--- src/rtl/program_counter.sv ---
// Program-counter register for the RV32IMC instruction-fetch stage.
// The next-fetch address is chosen upstream (increment, branch or jump).
// This block only captures that address, keeps it halfword aligned, and
// drives it to instruction memory straight from the register.
module program_counter #(
  parameter int unsigned           ADDR_WIDTH = 12,
  parameter logic [ADDR_WIDTH-1:0] RESET_ADDR = 12'h000
) (
  input  logic                  clk,
  input  logic                  nrst,
  input  logic [ADDR_WIDTH-1:0] addr_in,
  output logic [ADDR_WIDTH-1:0] inst_addr
);

  // Bit 0 of the reset value is cleared so the PC is always halfword
  // aligned, even if the reset address is mis-set by an integrator.
  localparam logic [ADDR_WIDTH-1:0] RESET_ALIGNED =
    {RESET_ADDR[ADDR_WIDTH-1:1], 1'b0};

  logic [ADDR_WIDTH-1:0] pc;
  logic [ADDR_WIDTH-1:0] next_pc;

  // Drop bit 0 of the incoming address; compressed instructions are
  // halfword aligned, so the LSB of a fetch address is always zero.
  always_comb begin
    next_pc = {addr_in[ADDR_WIDTH-1:1], 1'b0};
  end

  // PC register: async reset has priority, otherwise load every cycle.
  always_ff @(posedge clk or negedge nrst) begin
    if (!nrst) begin
      pc <= RESET_ALIGNED;
    end else begin
      pc <= next_pc;
    end
  end

  assign inst_addr = pc;

endmodule

--- config.mk ---
export PLATFORM = asap7
export DESIGN_NAME = program_counter
export DESIGN_NICKNAME = d
export VERILOG_FILES = /design/src/rtl/program_counter.sv
export SDC_FILE = /design/constraint.sdc
export NUM_CORES = 1
export LEC_CHECK = 0
export BUFFER_PORTS_ARGS = -buffer_cell BUFx2_ASAP7_75t_R
export CORE_AREA = 2.5 2.5 6.6 6.8
export CORNER = BC
export CTS_CLUSTER_SIZE = 14
export DETAILED_ROUTE_END_ITERATION = 10
export DIE_AREA = 0 0 9.1 9.3
export GPL_TIMING_DRIVEN = 0
export PLACE_DENSITY = 0.69
export RECOVER_POWER = 100
export SETUP_SLACK_MARGIN = 50.0
export SLEW_MARGIN = 30
export SYNTH_ARGS = -nofsm -noshare
export SYNTH_HDL_FRONTEND = slang
export SYNTH_SLANG_ARGS = --single-unit
--- constraint.sdc ---
# times in ps, capacitances in fF
create_clock -name clk -period 80 [get_ports clk]
set_input_delay 16 -clock clk [delete_from_list [all_inputs] [get_ports clk]]
set_output_delay 16 -clock clk [all_outputs]
set_load 1 [all_outputs]
==> summary.txt, run 1 <==
Logic synthesis
  – Xor-xnor portion of the synthesized cell area: 0
  – Post-synth top area share: 0.813
  – Largest family of logic cells by synthesized area: buffers and inverters
  – Largest cells by area after synthesis: DFFASRHQNx1 81%, INVx3 16%, BUFx2 1.4%
  – #FFs+latches synth: 11
  – Synth async-reset ratio: 1.00
  – Number of warnings issued by yosys: 1
  – Top post-synthesis cells by count: 11 x DFFASRHQNx1, 11 x INVx3, 1 x BUFx2, 1 x TIEHIx1, 1 x TIELOx1
  – Adder-Cell Fraction of Synth Area: 0
  – Compound-cell area share of the yosys netlist: 0
  – Post-Syn Area: 5.13 um^2
  – Average size of a mapped cell: 0.205 um^2
  – Post-Syn Instances: 25
  – Simple-gate share of the synthesized area: 0
  – Synth area leader: DFFASRHQNx1
  – Sequential share of the synthesized area: 0.813
  – Dominant synthesized flop cell: DFFASRHQNx1
  – Yosys cell types: 5

Placement
  – Dpl cells: 88
  – Placer Congestion: 0.456
  – Place WS: 1.96 ps
  – Hpwl dp: 111 um
  – Placement Cell Area: 8.12 um^2
  – Port bufs: 23

GRT
  – Largest net degree at the start of global routing: 12
  – First-pass GRT wire length: 200 um
  – Vias in the first global route: 392
  – Global Route Usage Sum: 0.0206
  – Grt ovf: 0

Power and ir drop
  – Pwr Total: 0.376 mW
  – Pleak: 3.97 nW
  – Pwr Density: 39200 mW/mm^2
  – Peak supply drop: 0.00806 V

Route
  – Antenna viol nets, final: 0
  – # DRC: 0
  – Vias: 366
  – Via/cell ratio: 3.49
  – Wire per inst: 1.20 um
  – TritonRoute pass-1 iters: 2
  – Total Routed Length: 126 um
  – Initial DRC count: 4

Floorplan
  – Std cell rows: 15
  – Die height: 9.30 um
  – Die Wd: 9.10 um
  – Initial core utilization: 0.313
  – Core box area: 16.4 um^2
  – I/O pin cnt: 26
  – Area of the die: 84.6 um^2

CTS
  – CTS tree: built
  – Clk buf depth: 2
  – H-tree depth: 1
  – Root Buffer: BUFx2
  – Post-CTS setup buffers: 0
  – Hold-fix buffers, CTS: 13
  – CTS Buf Count: 3
  – Worst-path clk slew: 14 ps
  – Clk sinks: 11

STA
  – Worst rel slew slack: 0.893
  – Slew @ Worst Pin: 34.3 ps
  – Fin crit period: 110 ps
  – Final Setup Violations: 11
  – Max Freq: 9.13 GHz
  – Slew Viols, Final: 0
  – Period utilization: 1.37
  – RSZ-0062 raised after global routing: true
  – Final Worst Setup Slack: -29.5 ps
  – Setup_tns: -320 ps
  – Final Hold Slack: -3.27 ps
  – Number of hold violations in the final report: 11

Setup path
  – Worst path required time: 64 ps
  – CP Launch Point: inst_addr[3]$_DFF_PN0_
  – Crit path max fanout: 1
  – Arrival @ worst endpoint: 94 ps
  – CP Capture Type: output port
  – Critical path type: flip-flop to output port
  – Worst Setup Start Kind: flip-flop

Min path
  – Hold path start: addr_in[1]
  – Worst hold path type: primary input to flip-flop

Job
  – Max Cap Viol: 0

Cells and area
  – Max reg flops: 11
  – Area of the multi-input gates: 0 um^2
  – Finished Layout Cells: 105
  – Synth-to-layout area growth: 86.7%
  – Antenna Diode Count: 0
  – # fillers: 101
  – Comb_multi_in: 0
  – Fin nets: 90
  – Share of layout cells above drive strength 1: 0.693
  – Final core occ: 0.584
  – Post-Layout Inst Area: 9.58 um^2

Outcome
  – Outcome: finished with violations
  – Violated checks: hold timing, setup timing
[per-layer routing]
metal	global-route usage	wire, um	vias up	share of wire
M1	-	-	148	-
M2	0.0253	25	170	0.20
M3	0.0347	56	27	0.44
M4	0.0114	15	21	0.12
M5	0.0325	28	0	0.22
M6	0	0	0	0
M7	0	0	-	0
[cells by family after synthesis]
| family | count (synthesis) |
|---|---|
| buf+inv | 12 |
| flops | 11 |
| other cells | 2 |
[layout make-up]
type / instances / area (um^2) / share of cell area
plain buffers: 1 / 0.0729 / 0.00761
flip-flops and latches: 11 / 4.17 / 0.435
inverters: 11 / 0.802 / 0.0837
well taps: 30 / 0.875 / 0.0913
repair buffers: 36 / 2.84 / 0.297
tie cells: 12 / 0.525 / 0.0548
clock buffers: 4 / 0.292 / 0.0304
[power by group]
| group | switching [mW] | leakage (nW) | internal, mW |
|---|---|---|---|
| Sequential | 0.00827 | 1.31 | 0.174 |
| Clock | 0.0646 | 0.174 | 0.0662 |
| Combinational | 0.0241 | 2.49 | 0.0391 |
| Total | 0.0970 | 3.97 | 0.279 |
[path summary, 6_finish.rpt]
kind	end	cells past startpoint	slack, ps
max	inst_addr[3]	2	-30
min	inst_addr[1]$_DFF_PN0_	2	-3
max in group asynchronous	inst_addr[6]$_DFF_PN0_	3	60
min in group asynchronous	inst_addr[5]$_DFF_PN0_	3	9
[critical path, stage by stage, from the launching register on]
cell and delay (ps):
DFFASRHQNx1 46, INVx3 6, BUFx3 12
[timing repair]
action	CTS	global route
gates resized for setup	11	1
endpoints found under the setup margin	11	11
endpoints found under the hold margin	22	11
[cells in the final DEF (no fill, tap or decap)]
cell,Yosys,layout
TIELOx1,1,1
INVx3,11,11
BUFx3,0,10
TIEHIx1,1,11
DFFASRHQNx1,11,11
BUFx6f,0,1
BUFx2,1,30
Power figures use the tool's default switching activity.
==> inputs of run 2 (changes only) <==
==> constraint.sdc (replaced) <==
# times in ps, capacitances in fF
create_clock -name clk -period 80 [get_ports clk]
set_input_delay 16 -clock clk [delete_from_list [all_inputs] [get_ports clk]]
set_output_delay 16 -clock clk [all_outputs]
set_load 2 [all_outputs]
==> run 2 against run 1 <==
The flow still finishes with violations (hold timing, setup timing). Sequential share of layout area is 2.5 points lower. Non-clock buffer count stayed put. Die area stayed put. Combinational power is 27% higher. Utilization is 3.6 points higher. Final area is 6.1% higher. Global-route usage hardly changed. Final cell count stayed put. Fmax is 0.92% lower. Flip-flop and latch count stayed put. Critical path depth stayed put. Critical endpoint unchanged. Largest cell class unchanged. Highest routed layer unchanged.
==> summary.txt, run 2 (same netlist as run 1, synthesis figures left out) <==
GRT
  – Vias in the first global route: 382 (-2.6%)
  – Global Route Usage Sum: 0.0201 (-0.000500)
  – First-pass GRT wire length: 194 um (-3.0%)
  – Largest net degree at the start of global routing: 12 (unchanged)
  – Grt ovf: 0 (unchanged)

Route
  – # DRC: 0 (unchanged)
  – M2 WL: 23 um (-8.0%)
  – Via/cell ratio: 3.45 (-1.1%)
  – Total Routed Length: 125 um (-0.79%)
  – TritonRoute pass-1 iters: 2 (unchanged)
  – Vias: 362 (-1.1%)
  – Wire per inst: 1.19 um (-0.79%)
  – Antenna viol nets, final: 0 (unchanged)
  – M3 routed WL: 58 um (+3.6%)
  – M4 wire len: 17 um (+13%)
  – Top sig layer: M5
  – Initial DRC count: 13 (+9)

CTS
  – Clk sinks: 11 (unchanged)
  – H-tree depth: 1 (unchanged)
  – Post-CTS setup buffers: 0 (unchanged)
  – Clk buf depth: 2 (unchanged)
  – CTS tree: built
  – CTS Buf Count: 3 (unchanged)
  – Root Buffer: BUFx2
  – Worst-path clk slew: 14 ps (about the same)
  – Hold-fix buffers, CTS: 13 (unchanged)

Power and ir drop
  – Pwr Density: 38600 mW/mm^2 (-1.6%)
  – Peak supply drop: 0.00889 V (+10%)
  – Pwr Total: 0.393 mW (+4.4%)
  – Pleak: 4.63 nW (+16%)

Cells and area
  – Most common library cell in the layout ignoring fill and taps: BUFx2
  – Post-Layout Inst Area: 10.2 um^2 (+6.1%)
  – Comb_multi_in: 0 (unchanged)
  – Share of layout cells above drive strength 1: 0.693 (unchanged)
  – Synth-to-layout area growth: 98.0%
  – Fin nets: 90 (unchanged)
  – Area of the multi-input gates: 0 um^2 (unchanged)
  – Most frequent cells in the layout: 30 x BUFx2, 11 x INVx3, 11 x DFFASRHQNx1, 11 x TIEHIx1, 11 x BUFx6f
  – Max reg flops: 11 (unchanged)
  – Antenna Diode Count: 0 (unchanged)

Setup path
  – Worst Setup Start Kind: flip-flop
  – Crit path max fanout: 1 (unchanged)
  – Arrival @ worst endpoint: 95 ps (about the same)
  – Critical path type: flip-flop to output port
  – CP Capture Type: output port
  – Worst path required time: 64 ps (about the same)

Outcome
  – Violated checks: hold timing, setup timing
  – Outcome: finished with violations

STA
  – Slew Viols, Final: 0 (unchanged)
  – Number of hold violations in the final report: 11 (unchanged)
  – Setup_tns: -330 ps (-10.0 ps)
  – RSZ-0062 raised after global routing: true
  – Final Worst Setup Slack: -30.5 ps (-1.02 ps)
  – Max Freq: 9.05 GHz (-0.92%)
  – Period utilization: 1.38 (+0.0128)
  – Worst rel slew slack: 0.896 (+0.00276)
  – Final Setup Violations: 11 (unchanged)
  – Final Hold Slack: -3.26 ps (+0.00766 ps)
  – Slew @ Worst Pin: 33.4 ps (-0.884 ps)
  – Fin crit period: 111 ps (+1.02 ps)

Placement
  – Placer Congestion: 0.456 (unchanged)
  – Placement Cell Area: 8.12 um^2 (unchanged)
  – Hpwl dp: 111 um (unchanged)
  – Port bufs: 23 (unchanged)

Floorplan
  – Std cell rows: 15 (unchanged)
  – Initial core utilization: 0.313 (unchanged)
  – Die Wd: 9.10 um (unchanged)
  – Core box area: 16.4 um^2 (unchanged)
  – Area of the die: 84.6 um^2 (unchanged)
  – I/O pin cnt: 26 (unchanged)
  – Die height: 9.30 um (unchanged)

Min path
  – Worst hold path type: primary input to flip-flop
  – Worst hold path stage count: 2 (unchanged)

Job
  – Max Cap Viol: 0 (unchanged)
## run 2: cell count changes in the layout (fill, tap and decap cells not counted)
cell	delta
BUFx3	-10
BUFx6f	+10
## run 2: where the power goes
group	internal (mW)	switching, mW
combinational	0.0492	0.0309
sequential	0.174	0.00827
clock	0.0662	0.0644
total	0.289	0.104
## run 2: timing repair
item / 4_1_cts / 5_1_grt
gates resized for setup: 24 / 0
endpoints found under the setup margin: 11 / 11
hold endpoints to repair: 22 / 11
## run 2: final cells by class
class | count | area [um^2]
fillers | 95 | 6.24
flip-flops and latches | 11 | 4.17
repair buffers | 36 | 3.43
well taps | 30 | 0.875
inverters | 11 | 0.802
tie cells | 12 | 0.525
clock buffers | 4 | 0.292
plain buffers | 1 | 0.0729
## run 2: layer usage
layer / vias up / GRT usage
M6: 0 / 0
M3: 27 / 0.0343
M4: 21 / 0.0129
M2: 166 / 0.0232
M1: 148 / -
M5: 0 / 0.0311
M7: - / 0
## run 2: critical path: stages, from the launching register on
cell and delay [ps]:
DFFASRHQNx1 46, INVx3 7, BUFx6f 12
## run 2: final timing paths
check / from / end / slack [ps]
setup / recovery: inst_addr[3]$_DFF_PN0_ / inst_addr[3] / -31
max in group asynchronous: nrst / inst_addr[8]$_DFF_PN0_ / 60
hold / removal: addr_in[1] / inst_addr[1]$_DFF_PN0_ / -3
min in group asynchronous: nrst / inst_addr[1]$_DFF_PN0_ / 9
## run 2: metrics by stage
step | setup WS, ps | instances | utilization | hold WS [ps]
floorplan | 14.5 | 35 | - | -0.903
global placement | 0.939 | 88 | 0.495 | 17.1
detailed placement | 0.311 | 88 | 0.495 | 17.2
CTS | -31.7 | 105 | 0.620 | -3.88
global route | -35.5 | 105 | 0.620 | -4.98
finish | -30.5 | 105 | 0.620 | -3.26
==> inputs of run 3 (changes only) <==
- BUFFER_PORTS_ARGS: -buffer_cell BUFx2_ASAP7_75t_R -> -buffer_cell BUFx4_ASAP7_75t_R
==> run 3 against run 2 <==
The run ends with setup timing unresolved. Flip-flop and latch count is the same. Power increased by 21%. Clock power is 57% higher. Die area stayed put. Sequential power barely moved. Global-route usage up 0.083 points. Worst setup slack got worse by 1.7 ps. Critical endpoint is now inst_addr[9].
==> summary.txt, run 3 (same netlist as run 1, synthesis figures left out) <==
Outcome
  – Outcome: finished with violations
  – Violated checks: setup timing

Cells and area
  – Final core occ: 0.649 (+0.0293)
  – Antenna Diode Count: 0 (unchanged)
  – Area of the multi-input gates: 0 um^2 (unchanged)
  – Finished Layout Cells: 105 (unchanged)
  – Share of layout cells above drive strength 1: 0.693 (unchanged)
  – Most common library cell in the layout ignoring fill and taps: BUFx2
  – Register area: 4.17 um^2 (unchanged)
  – Comb_multi_in: 0 (unchanged)
  – Max reg flops: 11 (unchanged)
  – # fillers: 88 (-7.4%)
  – Synth-to-layout area growth: 107%
  – Fin nets: 90 (unchanged)

CTS
  – Clk buf depth: 2 (unchanged)
  – Post-CTS setup buffers: 0 (unchanged)
  – H-tree depth: 1 (unchanged)
  – CTS tree: built
  – Root Buffer: BUFx2
  – Worst-path clk slew: 16 ps (about the same)
  – CTS Buf Count: 3 (unchanged)
  – Hold-fix buffers, CTS: 13 (unchanged)
  – Clk sinks: 11 (unchanged)

Power and ir drop
  – Sequential Power Share: 0.382 (-0.081)
  – Clk network pwr share: 0.434 (+0.101)
  – Pleak: 5.17 nW (+12%)
  – Combinational share of power: 0.184 (-0.020)
  – Net switching fraction of the power: 0.234 (-0.0295)
  – Net Sw Power: 0.111 mW (+7.5%)
  – P_int: 0.364 mW (+26%)
  – Peak supply drop: 0.0107 V (+21%)
  – Pwr Density: 44600 mW/mm^2 (+16%)

STA
  – RSZ-0062 raised after global routing: true
  – Final Setup Violations: 11 (unchanged)
  – Worst rel slew slack: 0.893 (-0.00249)
  – Period utilization: 1.40 (+0.0216)
  – Final Worst Setup Slack: -32.3 ps (-1.73 ps)
  – Final Hold Slack: 0.366 ps (+3.63 ps)
  – Slew Viols, Final: 0 (unchanged)
  – Number of hold violations in the final report: 0 (-11)
  – Slew @ Worst Pin: 34.2 ps (+0.798 ps)
  – Fin crit period: 112 ps (+1.73 ps)
  – Max Freq: 8.91 GHz (-1.5%)

Job
  – Max Cap Viol: 0 (unchanged)

Floorplan
  – Area of the die: 84.6 um^2 (unchanged)
  – Die height: 9.30 um (unchanged)
  – I/O pin cnt: 26 (unchanged)
  – Core box area: 16.4 um^2 (unchanged)
  – Std cell rows: 15 (unchanged)
  – Die Wd: 9.10 um (unchanged)
  – Initial core utilization: 0.313 (unchanged)

Setup path
  – Crit-path slowest cell: DFFASRHQNx1
  – Largest stage delay, worst path: 46 ps (about the same)
  – Arrival @ worst endpoint: 96 ps (+2 ps)
  – Worst Setup Start Kind: flip-flop
  – Worst path required time: 64 ps (about the same)
  – Critical path type: flip-flop to output port
  – Crit path max fanout: 1 (unchanged)
  – CP Capture Type: output port
  – CP Cell Sequence: INVx3, BUFx6f

Placement
  – Port bufs: 23 (unchanged)
  – Hpwl dp: 112 um (+1.1%)
  – Dpl cells: 88 (unchanged)
  – Placer Congestion: 0.456 (about the same)

Route
  – TritonRoute pass-1 iters: 2 (unchanged)
  – Via/cell ratio: 3.52 (+2.2%)
  – Wire per inst: 1.22 um (+2.4%)
  – # DRC: 0 (unchanged)
  – Initial DRC count: 16 (+3)
  – Vias: 370 (+2.2%)
  – Antenna viol nets, final: 0 (unchanged)
  – Total Routed Length: 128 um (+2.4%)

GRT
  – Global Route Usage Sum: 0.0209 (+0.000835)
  – First-pass GRT wire length: 202 um (+4.1%)
  – Vias in the first global route: 437 (+14%)
  – Largest net degree at the start of global routing: 12 (unchanged)
  – Grt ovf: 0 (unchanged)

Min path
  – Worst hold path type: primary input to flip-flop
==> run 3: cell count changes in the layout (fill, tap and decap cells not counted) <==
cell	delta
BUFx4	+11
BUFx12	+1
BUFx2	-12
==> run 3: critical path: cells and delay by family (launching register included) <==
kind	cells	cell delay, ps
buffers and inverters	2	20
DFF	1	46
==> run 3: path summary, 6_finish.rpt <==
| kind | slack [ps] | startpoint | end | depth (start not counted) |
|---|---|---|---|---|
| worst min-delay path | 0.4 | addr_in[7] | inst_addr[7]$_DFF_PN0_ | 2 |
| worst max-delay path | -32 | inst_addr[9]$_DFF_PN0_ | inst_addr[9] | 2 |
| min in group asynchronous | 7 | nrst | inst_addr[4]$_DFF_PN0_ | 3 |
| max in group asynchronous | 61 | nrst | inst_addr[10]$_DFF_PN0_ | 3 |
==> run 3: cell type report <==
cell class,count,share of cell area
repair buffers,36,0.352
flip-flops and latches,11,0.392
well taps,30,0.0822
tie cells,12,0.0493
plain buffers,1,0.00685
clock buffers,4,0.0425
inverters,11,0.0753
==> run 3: layer usage <==
| metal | routed length (um) | vias to the layer above | GRT usage | part of all wire |
|---|---|---|---|---|
| M1 | - | 148 | - | - |
| M2 | 22 | 170 | 0.0206 | 0.17 |
| M3 | 59 | 30 | 0.0397 | 0.46 |
| M4 | 15 | 22 | 0.0104 | 0.12 |
| M5 | 30 | 0 | 0.0339 | 0.23 |
| M6 | 0 | 0 | 0 | 0 |
| M7 | 0 | - | 0 | 0 |
==> run 3: repair_timing <==
| item | in CTS | in global routing |
|---|---|---|
| hold endpoints to repair | 22 | 11 |
| endpoints found under the setup margin | 11 | 11 |
| gates resized for setup | 22 | 0 |
==> run 3: power groups by stage <==
| stage | clock network [mW] | registers, mW | logic (mW) |
|---|---|---|---|
| 2_1_floorplan | 0 | 0.185 | 0.0184 |
| 3_3_place_gp | 0 | 0.185 | 0.0638 |
| 3_5_place_dp | 0 | 0.186 | 0.0643 |
| 4_1_cts | 0.211 | 0.182 | 0.0892 |
| 5_1_grt | 0.218 | 0.182 | 0.0916 |
| 6_report | 0.206 | 0.182 | 0.0873 |
==> run 3: per-stage QoR <==
step           TNS [ps]  worst slack (ps)  area, um^2  power [mW]
5_1_grt            -390             -36.3        10.6       0.492
3_3_place_gp      -21.1             -2.09        8.79       0.249
6_report           -348             -32.3        10.6       0.475
2_1_floorplan         0              14.5        5.57       0.204
3_5_place_dp      -25.9             -2.77        8.79       0.250
4_1_cts            -361             -33.1        10.7       0.482
